===== config.mk =====
export PLATFORM = asap7
export DESIGN_NAME = tdm_mux8_tx
export DESIGN_NICKNAME = d
export VERILOG_FILES = /design/src/rtl/tdm_mux8_pkg.sv /design/src/rtl/tdm_mux8_tx_mux8_1.sv /design/src/rtl/tdm_mux8_tx.sv
export SDC_FILE = /design/constraint.sdc
export NUM_CORES = 1
export LEC_CHECK = 0
export BUFFER_PORTS_ARGS = -buffer_cell BUFx3_ASAP7_75t_R
export CORE_MARGIN = 1.5
export CORE_UTILIZATION = 58
export CORNER = BC
export CTS_BUF_LIST = BUFx2_ASAP7_75t_R BUFx4_ASAP7_75t_R BUFx8_ASAP7_75t_R
export DETAILED_ROUTE_END_ITERATION = 12
export PLACE_DENSITY = 0.81
export SLEW_MARGIN = 40
export SYNTH_ARGS = -nofsm -noshare
export SYNTH_HDL_FRONTEND = slang
export SYNTH_SLANG_ARGS = --single-unit

===== constraint.sdc =====
# times in ps, capacitances in fF
create_clock -name clk -period 280 [get_ports clk]
set_clock_uncertainty 15 [all_clocks]
set_input_delay 42 -clock clk [delete_from_list [all_inputs] [get_ports clk]]
set_output_delay 42 -clock clk [all_outputs]
set_load 2 [all_outputs]

===== src/rtl/tdm_mux8_pkg.sv =====
// Shared constants, FSM state type and the demux lane mapping used by the
// TDM 8-to-1 transmitter.
package tdm_mux8_pkg;

   localparam int LANES = 8;
   localparam int SEL_W = 3;

   typedef enum logic {
      IDLE  = 1'b0,
      SHIFT = 1'b1
   } state_t;

   // Slot code c carries lane {c[2], ~c[1], ~c[0]} to match the demux lane order.
   function automatic logic [SEL_W-1:0] lane_of(input logic [SEL_W-1:0] code);
      return {code[2], ~code[1:0]};
   endfunction

endpackage


===== src/rtl/tdm_mux8_tx_mux8_1.sv =====
// Combinational 8:1 selector that picks the frame bit for a slot code using
// the demux lane mapping.
module mux8_1
   import tdm_mux8_pkg::*;
(
   input  logic [LANES-1:0] d,
   input  logic [SEL_W-1:0] code,
   output logic             q
);

   assign q = d[lane_of(code)];

endmodule


===== src/rtl/tdm_mux8_tx.sv =====
// Time-division 8-to-1 transmitter: takes a parallel frame over valid/ready and
// sends one lane per slot on sdo with its lane code on sel and enable on en.
module tdm_mux8_tx
   import tdm_mux8_pkg::*;
#(
   parameter int HOLD  = 1,
   parameter int CNT_W = 4
) (
   input  logic             clk,
   input  logic             rst,
   input  logic             in_valid,
   input  logic [LANES-1:0] in_data,
   output logic             in_ready,
   input  logic             out_ready,
   output logic             en,
   output logic [SEL_W-1:0] sel,
   output logic             sdo,
   output logic             frame_start,
   output logic             frame_done
);

   localparam logic [CNT_W-1:0] HOLD_LAST = CNT_W'(HOLD - 1);
   localparam logic [SEL_W-1:0] SEL_LAST  = SEL_W'(LANES - 1);

   state_t           state_q, state_d;
   logic [SEL_W-1:0] sel_q, sel_d;
   logic [CNT_W-1:0] hold_q, hold_d;
   logic [LANES-1:0] frame_q, frame_d;
   logic             sdo_q, sdo_d;
   logic             start_q, start_d;
   logic             done_q, done_d;
   logic             sdo_next;
   logic             beat, slot_end, frame_end, accept;

   always_ff @(posedge clk) begin
      if (rst) begin
         state_q <= IDLE;
         sel_q   <= '0;
         hold_q  <= '0;
         frame_q <= '0;
         sdo_q   <= 1'b0;
         start_q <= 1'b0;
         done_q  <= 1'b0;
      end else begin
         state_q <= state_d;
         sel_q   <= sel_d;
         hold_q  <= hold_d;
         frame_q <= frame_d;
         sdo_q   <= sdo_d;
         start_q <= start_d;
         done_q  <= done_d;
      end
   end

   // A new frame may be taken on the completing beat of slot 111, so there is no bubble.
   always_comb begin
      state_d = state_q;
      sel_d   = sel_q;
      hold_d  = hold_q;
      frame_d = frame_q;
      done_d  = 1'b0;
      case (state_q)
         IDLE: begin
            if (accept) begin
               state_d = SHIFT;
               sel_d   = '0;
               hold_d  = '0;
               frame_d = in_data;
            end
         end
         SHIFT: begin
            if (beat) begin
               if (!slot_end) begin
                  hold_d = hold_q + CNT_W'(1);
               end else begin
                  hold_d = '0;
                  if (frame_end) begin
                     done_d = 1'b1;
                     sel_d  = '0;
                     if (accept) begin
                        frame_d = in_data;
                     end else begin
                        state_d = IDLE;
                     end
                  end else begin
                     sel_d = sel_q + SEL_W'(1);
                  end
               end
            end
         end
         default: state_d = IDLE;
      endcase
   end

   always_comb begin
      en        = (state_q == SHIFT);
      beat      = en && out_ready;
      slot_end  = beat && (hold_q == HOLD_LAST);
      frame_end = slot_end && (sel_q == SEL_LAST);
      in_ready  = !rst && ((state_q == IDLE) || frame_end);
      accept    = in_valid && in_ready;
   end

   mux8_1 u_mux (
      .d    (frame_d),
      .code (sel_d),
      .q    (sdo_next)
   );

   assign sdo_d   = (state_d == SHIFT) ? sdo_next : 1'b0;
   assign start_d = (state_d == SHIFT) && (sel_d == '0);

   assign sel         = sel_q;
   assign sdo         = sdo_q;
   assign frame_start = start_q;
   assign frame_done  = done_q;

endmodule


## After elaboration in Yosys (flattened, before gate mapping)

Cells that the tools add are included.

- Register bits: 19
- Word-level logic and storage cells: 53
- Bits of input ports: 12
- Output and inout bits: 8

- Reductions and logical operators: 13
- Bitwise gates (word level): 5
- Mux-type cells: 22
- Equal/unequal tests: 3
- $lt $le $gt $ge: 1
- $add $sub $neg: 2

Operator list:

| kind | number |
|---|---|
| $mux W8 | 4 |
| $pmux W8 S2 | 1 |
| $mux W3 | 4 |
| $mux W4 | 3 |
| $pmux W4 S2 | 1 |
| $logic_and A1 B1 Y1 | 6 |
| $mux W1 | 6 |
| $pmux W3 S2 | 1 |
| $add A4 B1 Y4 const B | 1 |
| $logic_not A4 Y1 | 1 |
| $lt A3 B4 Y1 const B | 1 |
| $not A1 Y1 | 4 |
| $reduce_or A4 Y1 | 1 |
| $add A3 B1 Y3 const B | 1 |
| $bmux W1 S3 | 1 |
| $eq A3 B3 Y1 const B | 1 |
| $logic_not A3 Y1 | 1 |
| $ne A2 B1 Y1 const B | 1 |
| $ne A2 B2 Y1 const B | 1 |
| $not A2 Y2 | 1 |
| $pmux W1 S2 | 1 |
| $reduce_and A2 Y1 | 1 |
| $reduce_or A2 Y1 | 1 |
| $logic_not A1 Y1 | 1 |
| $logic_or A1 B1 Y1 | 1 |

## Logic depth before layout (Yosys ltp)

Gate-level depths: netlist (run 1).

- Depth in word-level cells: 13
- Depth in mapped cells: 8
- Depth with buffers taken out: 6

## Modules after synthesis

Synthesis (run 1) repeated with hierarchy kept, for this count alone.

- Cells, all modules: 129
- Area, all modules: 16.446 µm²

By module, submodules not included:

| module | instances | cells an instance | seq. area each (µm²) | area each (µm²) |
|---|---|---|---|---|
| tdm_mux8_tx | 1 | 111 | 5.540 | 14.901 |
| mux8_1 | 1 | 18 | 0.000 | 1.545 |

## Worst setup path before layout (run 1)

Ideal clock, no wire load.

- Path kind: reg2reg
- From: register hold_q[0]
- To: register frame_q[7]
- Period minus slack after synthesis: 239.8 ps
- Slack: 40.2 ps
- Buffers on the path: 2
- Arrival time: 209.6 ps
- Stages on the path, launching flop included: 9
- Required time: 249.8 ps
- Cell sequence: DFFHQNx1 -> NAND2x2 -> OR5x1 -> BUFx3 -> OA31x2 -> OR3x2 -> BUFx6f -> NAND2x1 -> OA211x2

- Word-level cells in the longest chain between the ends: 11

Ends and longest elaborated chain:

| element | line | source |
|---|---|---|
| start: declaration | tdm_mux8_tx.sv:27 | `logic [CNT_W-1:0] hold_q, hold_d;` |
| start signal: assignment | tdm_mux8_tx.sv:47 | `hold_q <= hold_d;` |
| $logic_not A4 Y1 (*) | tdm_mux8_tx.sv:98 | `slot_end = beat && (hold_q == HOLD_LAST);` |
| $logic_and A1 B1 Y1 (*) | tdm_mux8_tx.sv:98 |  |
| $logic_and A1 B1 Y1 | tdm_mux8_tx.sv:99 | `frame_end = slot_end && (sel_q == SEL_LAST);` |
| $logic_or A1 B1 Y1 | tdm_mux8_tx.sv:100 | `in_ready = !rst && ((state_q == IDLE) \|\| frame_end);` |
| $logic_and A1 B1 Y1 | tdm_mux8_tx.sv:100 |  |
| $logic_and A1 B1 Y1 | tdm_mux8_tx.sv:101 | `accept = in_valid && in_ready;` |
| $mux W8 | tdm_mux8_tx.sv:64, tdm_mux8_tx.sv:80 |  |
| $mux W8 | tdm_mux8_tx.sv:77 | `if (frame_end) begin` |
| $mux W8 | tdm_mux8_tx.sv:73 | `if (!slot_end) begin` |
| $mux W8 | tdm_mux8_tx.sv:72 | `if (beat) begin` |
| $pmux W8 S2 (*) | tdm_mux8_tx.sv:62 | `case (state_q)` |
| end signal: assignment | tdm_mux8_tx.sv:48 | `frame_q <= frame_d;` |
| end: declaration | tdm_mux8_tx.sv:28 | `logic [LANES-1:0] frame_q, frame_d;` |

Mark *: on every way between the ends. The rest lies on a longest branch, timed or not.
A chain may end at the register's enable or synchronous reset.

## Worst setup path after layout (run 1)

- From: register hold_q[0]
- To: output port in_ready

- Word-level cells in the longest chain between the ends: 5

Ends and longest elaborated chain:

| element | line | source |
|---|---|---|
| $logic_not A4 Y1 | tdm_mux8_tx.sv:98 |  |
| $logic_and A1 B1 Y1 | tdm_mux8_tx.sv:98 |  |
| $logic_and A1 B1 Y1 | tdm_mux8_tx.sv:99 |  |
| $logic_or A1 B1 Y1 | tdm_mux8_tx.sv:100 |  |
| $logic_and A1 B1 Y1 | tdm_mux8_tx.sv:100 |  |
| end: declaration | tdm_mux8_tx.sv:13 | `output logic in_ready,` |

No other way between the ends.

==> flow_summary.toml, run 1 <==
[synth]
ys_warn_count = 1
synthesis.nets = 143
synth_area_um2 = 16.6
synthTopCellsByArea = "DFFHQNx1, OA211x2, AND2x2, NAND2x1, AND3x1"
synthCells = 131
syn_area_per_cell_um2 = 0.127
yosysTopAreaCellShare_pct = 33.3
synth.yosys.seq_area_share_pct = 33.3
yosys_register_bits = 19
synth_top_area_cell = "DFFHQNx1"
ys_types = 31

[finish]
diodes = 0
final_layout_size_suffix_gt1_share_pct = 43.7
regArea_um2 = 5.54
layout.nets = 164
fill_cells = 158
multi_input_area_um2 = 9.64
synthToLayoutAreaGrowth_pct = 16.0
utilization_pct = 71.1

[die]
io_pins = 20
initial_utilization_pct = 61.3
rows = 19
dieWidth_um = 8.36
core-area_um2 = 27.1
fp.dieH_um = 8.36
dieArea_um2 = 69.8

[timing]
rsz0062_at_grt = "no"
tightest_slew_ps = 61.7
min_period_ps = 249
finalHoldViolations = 0
maxSlewViolCount = 0
max_freq_ghz = 4.02
relSlewSlack_pct = 80.7
post-route-period-util_pct = 88.9
setup_viol = 0
setup_tns_ps = 0

[route]
route.detailed.vias_per_inst = 6.43
wl_um = 314
drt-pass1-iter-count = 4
ant_nets = 0
vias = 1216
drcViolationCount = 0
first_iter_violations = 30
routedWlPerCell_um = 1.66

[global_route]
track_usage_pct = 5.73
grt.overflow.total = 0
grt_pass1_vias = 1188
grt_max_degree = 15
grt_first_pass_wirelength_um = 529

[worst_setup_path]
critical_path_peak_fanout = 6
crit_type = "reg -> out"
critical_path.endpoint_type = "output pin"
cp-start-kind = "register"
cp.arrival_ps = 192
cp.required_ps = 223

[clock_network]
clock_tree.root_cell = "BUFx2"
path_clk_slew_ps = 25
clk_latency_ps = 34
cts_buffers = 3
cts_setup_buffers = 0
cts.sinks = 19
h-tree-depth = 1
cts_tree = "done"
cts_buffer_depth = 2
cts_resized = 0
holdBufCountCts = 0

[power]
total_power_uw = 219
pwr-share-clk_pct = 23.2
seq_power_share_pct = 51.6
power.internal_uw = 157
p_switching_uw = 62.0
cellLeakagePower_nw = 12.5
pwr-share-comb_pct = 25.2
powerDensity_nw_per_um2 = 11400
switching_share_pct = 28.3
ir_drop_v = 0.00536

[status]
status = "finished, final reports clean"

[placed_design]
io_buffers = 19
hpwl_um = 251
gp_congestion = 0.491

[worst_hold_path]
hold_class = "in -> reg"

[run]
maxCapViolations = 0
[kinds of logic (layout without fill, tap and decap cells)]
family / count (synthesis) / in the layout / share of synthesized area [%]
and+or+nand+nor: 55 / 55 / 31.1
AOI/OAI and AO/OA: 32 / 32 / 23.9
buffers and inverters: 22 / 42 / 8.76
DFF: 19 / 19 / 33.3
xor gates and xnor gates: 3 / 3 / 2.89
[metal layers]
metal  track usage (%)  routed length [µm]  vias to the layer above
M7                   0                   0                        -
M6                   0                   0                        0
M5                1.57                  12                        0
M4                2.09                  30                       14
M3                11.8                 154                       69
M2                12.4                 117                      636
M1                   -                   -                      497
[area by class of cell]
class,instances,share of cell area (%)
clock buffer,4,1.51
inverter,16,4.15
sequential,19,28.7
multi-input combinational,90,49.9
timing repair buffer,22,9.97
tap,38,5.74
[flip-flops by register name, summed over array words and instances, names as in the netlist]
register and flops:
sel 3, hold_q 4, frame_q 8, en 1
sdo 1, frame_done 1, frame_start 1
[synthesized netlist by cell type (all sizes together)]
cell type  instances
AND2               9
AND3               8
AND4               5
AND5               1
AO21               7
AO221              2
AOI211             2
AOI22              2
BUF                6
DFFHQN            19
INV               16
NAND2             10
NAND3              1
NOR2               7
OA21               6
OA211              9
OA31               3
OAI21              1
OR2                5
OR3                6
OR4                2
OR5                1
XNOR2              3
[worst max-delay path, cell delays in order, from the launching register on]
cell      delay [ps]
DFFHQNx1          58
NAND2x2           14
OR5x1             39
OA31x2            23
NOR2x1             8
BUFx3             14
[placed cells by master, fill, tap and decap left out, types with 2 or more instances in the layout]
cell type	count
AO221x1	2
OA31x2	3
OA21x2	6
AND4x1	5
BUFx2	4
INVx1	15
AND2x2	9
NOR2x1	7
AOI211x1	2
DFFHQNx1	19
OA211x2	9
XNOR2x2	3
BUFx3	22
AND3x1	8
NAND2x1	9
AO21x1	7
OR3x1	4
OR3x2	2
OR2x2	4
AOI22x1	2
[final timing paths]
kind	from	end	slack, ps	cells past startpoint
max	hold_q[0]	in_ready	31	5
min	rst	sel[2]	6	2
max reg2reg	hold_q[0]	frame_q[3]	35	6
min reg2reg	sel[2]	frame_done	41	2
[power by group through the flow]
stage,logic (mW),registers (mW),clock network [mW]
final,0.0552,0.113,0.0509
after global routing,0.0575,0.114,0.0539
after CTS,0.0554,0.113,0.0507
after detailed placement,0.0551,0.117,0
after global placement,0.0546,0.117,0
after floorplan,0.0457,0.116,0
[metrics by stage]
step / cell area, µm² / instances / hold WS, ps / setup WS (ps)
finish: 19.3 / 189 / 5.70 / 31.2
global route: 19.3 / 189 / 5.45 / 25.9
CTS: 19.3 / 189 / 6.28 / 32.5
detailed placement: 19.0 / 185 / 40.1 / 33.0
global placement: 19.0 / 185 / 40.2 / 35.8
floorplan: 16.6 / 131 / 34.3 / 40.2
Power figures use the tool's default switching activity.
==> run 2: changes to the inputs <==
--- a/config.mk
+++ b/config.mk
@@ -7,11 +7,12 @@
 export LEC_CHECK = 0
 export BUFFER_PORTS_ARGS = -buffer_cell BUFx3_ASAP7_75t_R
 export CORE_MARGIN = 1.5
-export CORE_UTILIZATION = 58
+export CORE_UTILIZATION = 57
 export CORNER = BC
 export CTS_BUF_LIST = BUFx2_ASAP7_75t_R BUFx4_ASAP7_75t_R BUFx8_ASAP7_75t_R
 export DETAILED_ROUTE_END_ITERATION = 12
-export PLACE_DENSITY = 0.81
+export HOLD_SLACK_MARGIN = 5.0
+export PLACE_DENSITY = 0.8
 export SLEW_MARGIN = 40
 export SYNTH_ARGS = -nofsm -noshare
 export SYNTH_HDL_FRONTEND = slang
==> constraint.sdc (replaced) <==
# times in ps, capacitances in fF
create_clock -name clk -period 290 [get_ports clk]
set_clock_uncertainty 15 [all_clocks]
set_input_delay 43.5 -clock clk [delete_from_list [all_inputs] [get_ports clk]]
set_output_delay 43.5 -clock clk [all_outputs]
set_load 2 [all_outputs]
==> run 2 against run 1 <==
Against the previous run: die area up 1.1%; clock power down 2%; first-iteration DRC count down 60%; core utilization down 1.4 points; non-clock buffer count down 2; flip-flop and latch count unchanged; sequential share of layout area up 0.26 points; critical path type unchanged; largest power group unchanged.
==> flow_summary.toml, run 2 (synthesis gave the netlist of run 1 again) <==
[worst_setup_path]
crit_buf_inv = 1
crit_type = "reg -> out"
max_stage_delay_ps = 57
slowest_stage = "DFFHQNx1"
cp_cell_sequence = "NAND2x2, OR5x1, OA31x2, NOR2x1, BUFx3"
cp-start-kind = "register"
cp.arrival_ps = 207
critical_path_peak_fanout = 6
crit_family = "simple AND/OR/NAND/NOR gates"
cp.required_ps = 232
critical_path.endpoint_type = "output pin"

[finish]
final_layout_size_suffix_gt1_share_pct = 43.0
fill_cells = 159
layout_common_cells = "BUFx3, DFFHQNx1, INVx1"
utilization_pct = 69.8
layout.nets = 162
diodes = 0
largest_register = "frame_q"
fin_cells = 187
final_area_um2 = 19.1
synthToLayoutAreaGrowth_pct = 15.0
largest_register_ffs = 8
final_common_cell = "BUFx3"

[clock_network]
clock_tree.root_cell = "BUFx2"
cts_setup_buffers = 0
cts_buffer_depth = 2
cts_resized = 0
clk_latency_ps = 34
cts_tree = "done"
cts.sinks = 19
cts_buffers = 3
h-tree-depth = 1
path_clk_slew_ps = 24
holdBufCountCts = 0

[die]
rows = 19
dieArea_um2 = 70.6
fp.dieH_um = 8.40
initial_utilization_pct = 60.7
dieWidth_um = 8.40
io_pins = 20
core-area_um2 = 27.4

[timing]
post-route-period-util_pct = 91.5
setup_viol = 0
rsz0062_at_grt = "no"
setup_tns_ps = 0
finalHoldViolations = 0
tightest_slew_ps = 62.0
min_period_ps = 265
relSlewSlack_pct = 80.6
maxSlewViolCount = 0
max_freq_ghz = 3.77

[status]
status = "finished, final reports clean"

[route]
ant_nets = 0
vias = 1219
routedWlPerCell_um = 1.61
drt-pass1-iter-count = 2
wl_um = 301
route.detailed.vias_per_inst = 6.52
drcViolationCount = 0
first_iter_violations = 12

[power]
ir_drop_v = 0.00593
cellLeakagePower_nw = 12.3
powerDensity_nw_per_um2 = 11100

[global_route]
grt.overflow.total = 0
grt_pass1_vias = 1147
grt_max_degree = 15
grt_first_pass_wirelength_um = 498
track_usage_pct = 5.46

[worst_hold_path]
hold_class = "in -> reg"

[placed_design]
dp.cells = 183
io_buffers = 19
place_area_um2 = 18.8
gp_congestion = 0.482
hpwl_um = 243

[run]
maxCapViolations = 0
## run 2: changes by cell type in the layout (fill, tap and decap cells not counted), sizes merged
| cell | before | now |
|---|---|---|
| BUF | 26 | 24 |
## run 2: final timing paths
path,start,slack (ps),cells after the start,end
worst min-delay path,rst,7,2,sel[1]
worst min register to register,sel[2],40,2,frame_done
worst max-delay path,hold_q[0],25,5,in_ready
worst max register to register,hold_q[0],32,6,frame_q[3]
## run 2: metal layers
layer | wire length, µm | share of wire, % | GRT usage (%) | up-vias
M1 | - | - | - | 493
M2 | 109 | 36 | 11.4 | 630
M3 | 142 | 47 | 10.8 | 81
M4 | 36 | 12 | 2.54 | 15
M5 | 12 | 4.0 | 2.04 | 0
M6 | 0 | 0 | 0 | 0
M7 | 0 | 0 | 0 | -
## run 2: area by class of cell
type | count | area, µm² | area share, %
Sequential cell | 19 | 5.54 | 29.0
Tap cell | 38 | 1.11 | 5.79
Inverter | 16 | 0.802 | 4.19
Multi-Input combinational cell | 90 | 9.64 | 50.4
Timing Repair Buffer | 20 | 1.75 | 9.15
Clock buffer | 4 | 0.292 | 1.52
## run 2: power breakdown
part	switching (mW)	internal (mW)	leakage, nW
Sequential	0.00470	0.104	3.10
Clock	0.0314	0.0185	0.174
Combinational	0.0245	0.0286	8.98
Total	0.0605	0.151	12.3
## run 2: per-stage QoR
step	setup WS [ps]	hold slack [ps]	total power, mW
floorplan	50.2	35.8	0.156
finish	24.7	6.75	0.212
global route	20.7	7.34	0.217
CTS	26.5	7.12	0.212
global placement	29.8	39.6	0.165
detailed placement	27.6	40.2	0.166
==> run 3: changes to the inputs <==
--- a/config.mk
+++ b/config.mk
@@ -6,13 +6,15 @@
 export NUM_CORES = 1
 export LEC_CHECK = 0
 export BUFFER_PORTS_ARGS = -buffer_cell BUFx3_ASAP7_75t_R
+export CELL_PAD_IN_SITES_DETAIL_PLACEMENT = 0
+export CELL_PAD_IN_SITES_GLOBAL_PLACEMENT = 1
 export CORE_MARGIN = 1.5
-export CORE_UTILIZATION = 57
+export CORE_UTILIZATION = 49
 export CORNER = BC
 export CTS_BUF_LIST = BUFx2_ASAP7_75t_R BUFx4_ASAP7_75t_R BUFx8_ASAP7_75t_R
 export DETAILED_ROUTE_END_ITERATION = 12
 export HOLD_SLACK_MARGIN = 5.0
-export PLACE_DENSITY = 0.8
+export PLACE_DENSITY = 0.87
 export SLEW_MARGIN = 40
 export SYNTH_ARGS = -nofsm -noshare
 export SYNTH_HDL_FRONTEND = slang
==> run 3 against run 2 <==
Against the previous run: register-to-register slack hardly changed; hold slack better by 0.45 ps; setup slack better by 1.4 ps; critical endpoint unchanged; die area is 10% higher; sequential power hardly changed; total power is 1.0% lower; count of clock-buffer cells in the layout is 1 lower.
==> flow_summary.toml, run 3 (synthesis gave the netlist of run 1 again) <==
[status]
status = "finished, final reports clean"

[global_route]
grt_pass1_vias = 1131
grt_first_pass_wirelength_um = 501
grt.overflow.total = 0
track_usage_pct = 4.81
grt_max_degree = 15

[clock_network]
cts.sinks = 19
cts_tree = "done"
cts_buffers = 3
cts_setup_buffers = 0
h-tree-depth = 1
cts_resized = 0
cts_buffer_depth = 2
clk_latency_ps = 34
holdBufCountCts = 0
path_clk_slew_ps = 25
clock_tree.root_cell = "BUFx2"

[worst_setup_path]
crit_buf_inv = 1
regToRegSetupSlack_ps = 32
crit_family = "simple AND/OR/NAND/NOR gates"
cp.required_ps = 232
cp.arrival_ps = 205
critical_path.endpoint_type = "output pin"
max_stage_delay_ps = 58
crit_type = "reg -> out"
cp_cell_sequence = "NAND2x2, OR5x1, OA31x2, NOR2x1, BUFx3"
critical_path_peak_fanout = 6
slowest_stage = "DFFHQNx1"
cp-start-kind = "register"

[die]
fp.dieH_um = 8.83
core-area_um2 = 32.8
dieWidth_um = 8.83
rows = 21
io_pins = 20
initial_utilization_pct = 50.8
dieArea_um2 = 77.9

[route]
route.detailed.vias_per_inst = 6.30
m4_length_um = 19
vias = 1203
wl_m3_um = 138
wl_um = 297
drt-pass1-iter-count = 2
routedWlPerCell_um = 1.55
drcViolationCount = 0
ant_nets = 0
first_iter_violations = 7
wl_m2_um = 128

[timing]
rsz0062_at_grt = "no"
post-route-period-util_pct = 91.0
setup_viol = 0
max_freq_ghz = 3.79
relSlewSlack_pct = 80.5
final.setup.worst_slack_ps = 26.1
tightest_slew_ps = 62.4
min_period_ps = 264
maxSlewViolCount = 0
finalHoldViolations = 0
setup_tns_ps = 0

[finish]
synthToLayoutAreaGrowth_pct = 15.6
fill_cells = 192
final_area_um2 = 19.2
final_common_cell = "BUFx3"
multi_input_area_um2 = 9.64
largest_register = "frame_q"
final_layout_size_suffix_gt1_share_pct = 43.0
regArea_um2 = 5.54
layout.nets = 162
layout_common_cells = "BUFx3, DFFHQNx1, INVx1"
utilization_pct = 58.7
diodes = 0
largest_register_ffs = 8

[placed_design]
gp_congestion = 0.484
io_buffers = 19
place_ws_ps = 28.0
hpwl_um = 232
place_area_um2 = 19.0

[worst_hold_path]
hold_class = "in -> reg"

[power]
cellLeakagePower_nw = 12.2
total_power_uw = 210
ir_drop_v = 0.00539
powerDensity_nw_per_um2 = 10900

[run]
maxCapViolations = 0
[run 3: cell types whose count changed in the layout (fill, tap and decap cells not counted)]
cell	change
BUFx2	-1
INVx2	+1
[run 3: final cells by class]
| type | instances | area share, % |
|---|---|---|
| clock buffers | 3 | 1.14 |
| clock inverters | 1 | 0.303 |
| inverters | 16 | 4.17 |
| multi-input cells | 90 | 50.1 |
| flip-flops and latches | 19 | 28.8 |
| well taps | 42 | 6.37 |
| repair buffers | 20 | 9.10 |
[run 3: per-layer routing]
layer  global-route usage [%]  vias to the layer above  part of all wire [%]
M4                       1.69                       12                   6.4
M3                       9.29                       52                    46
M1                          -                      493                     -
M6                          0                        0                     0
M7                          0                        -                     0
M5                       1.36                        0                   3.4
M2                       11.0                      646                    43
[run 3: path summary, 6_finish.rpt]
| path | to | startpoint | cells after the start |
|---|---|---|---|
| max | in_ready | hold_q[0] | 5 |
| min | hold_q[3] | rst | 2 |
| max reg2reg | frame_q[3] | hold_q[0] | 6 |
| min reg2reg | frame_done | sel[2] | 2 |
[run 3: metrics by stage]
step                std cells  hold WS, ps
floorplan                 131         35.8
global placement          187         39.0
detailed placement        187         39.2
CTS                       191         7.41
global route              191         7.66
finish                    191         7.20
[run 3: where the power goes]
part	internal (mW)	total [mW]	switching (mW)
Clock	0.0153	0.0479	0.0326
Sequential	0.104	0.109	0.00478
Combinational	0.0286	0.0527	0.0241
Total	0.148	0.210	0.0615
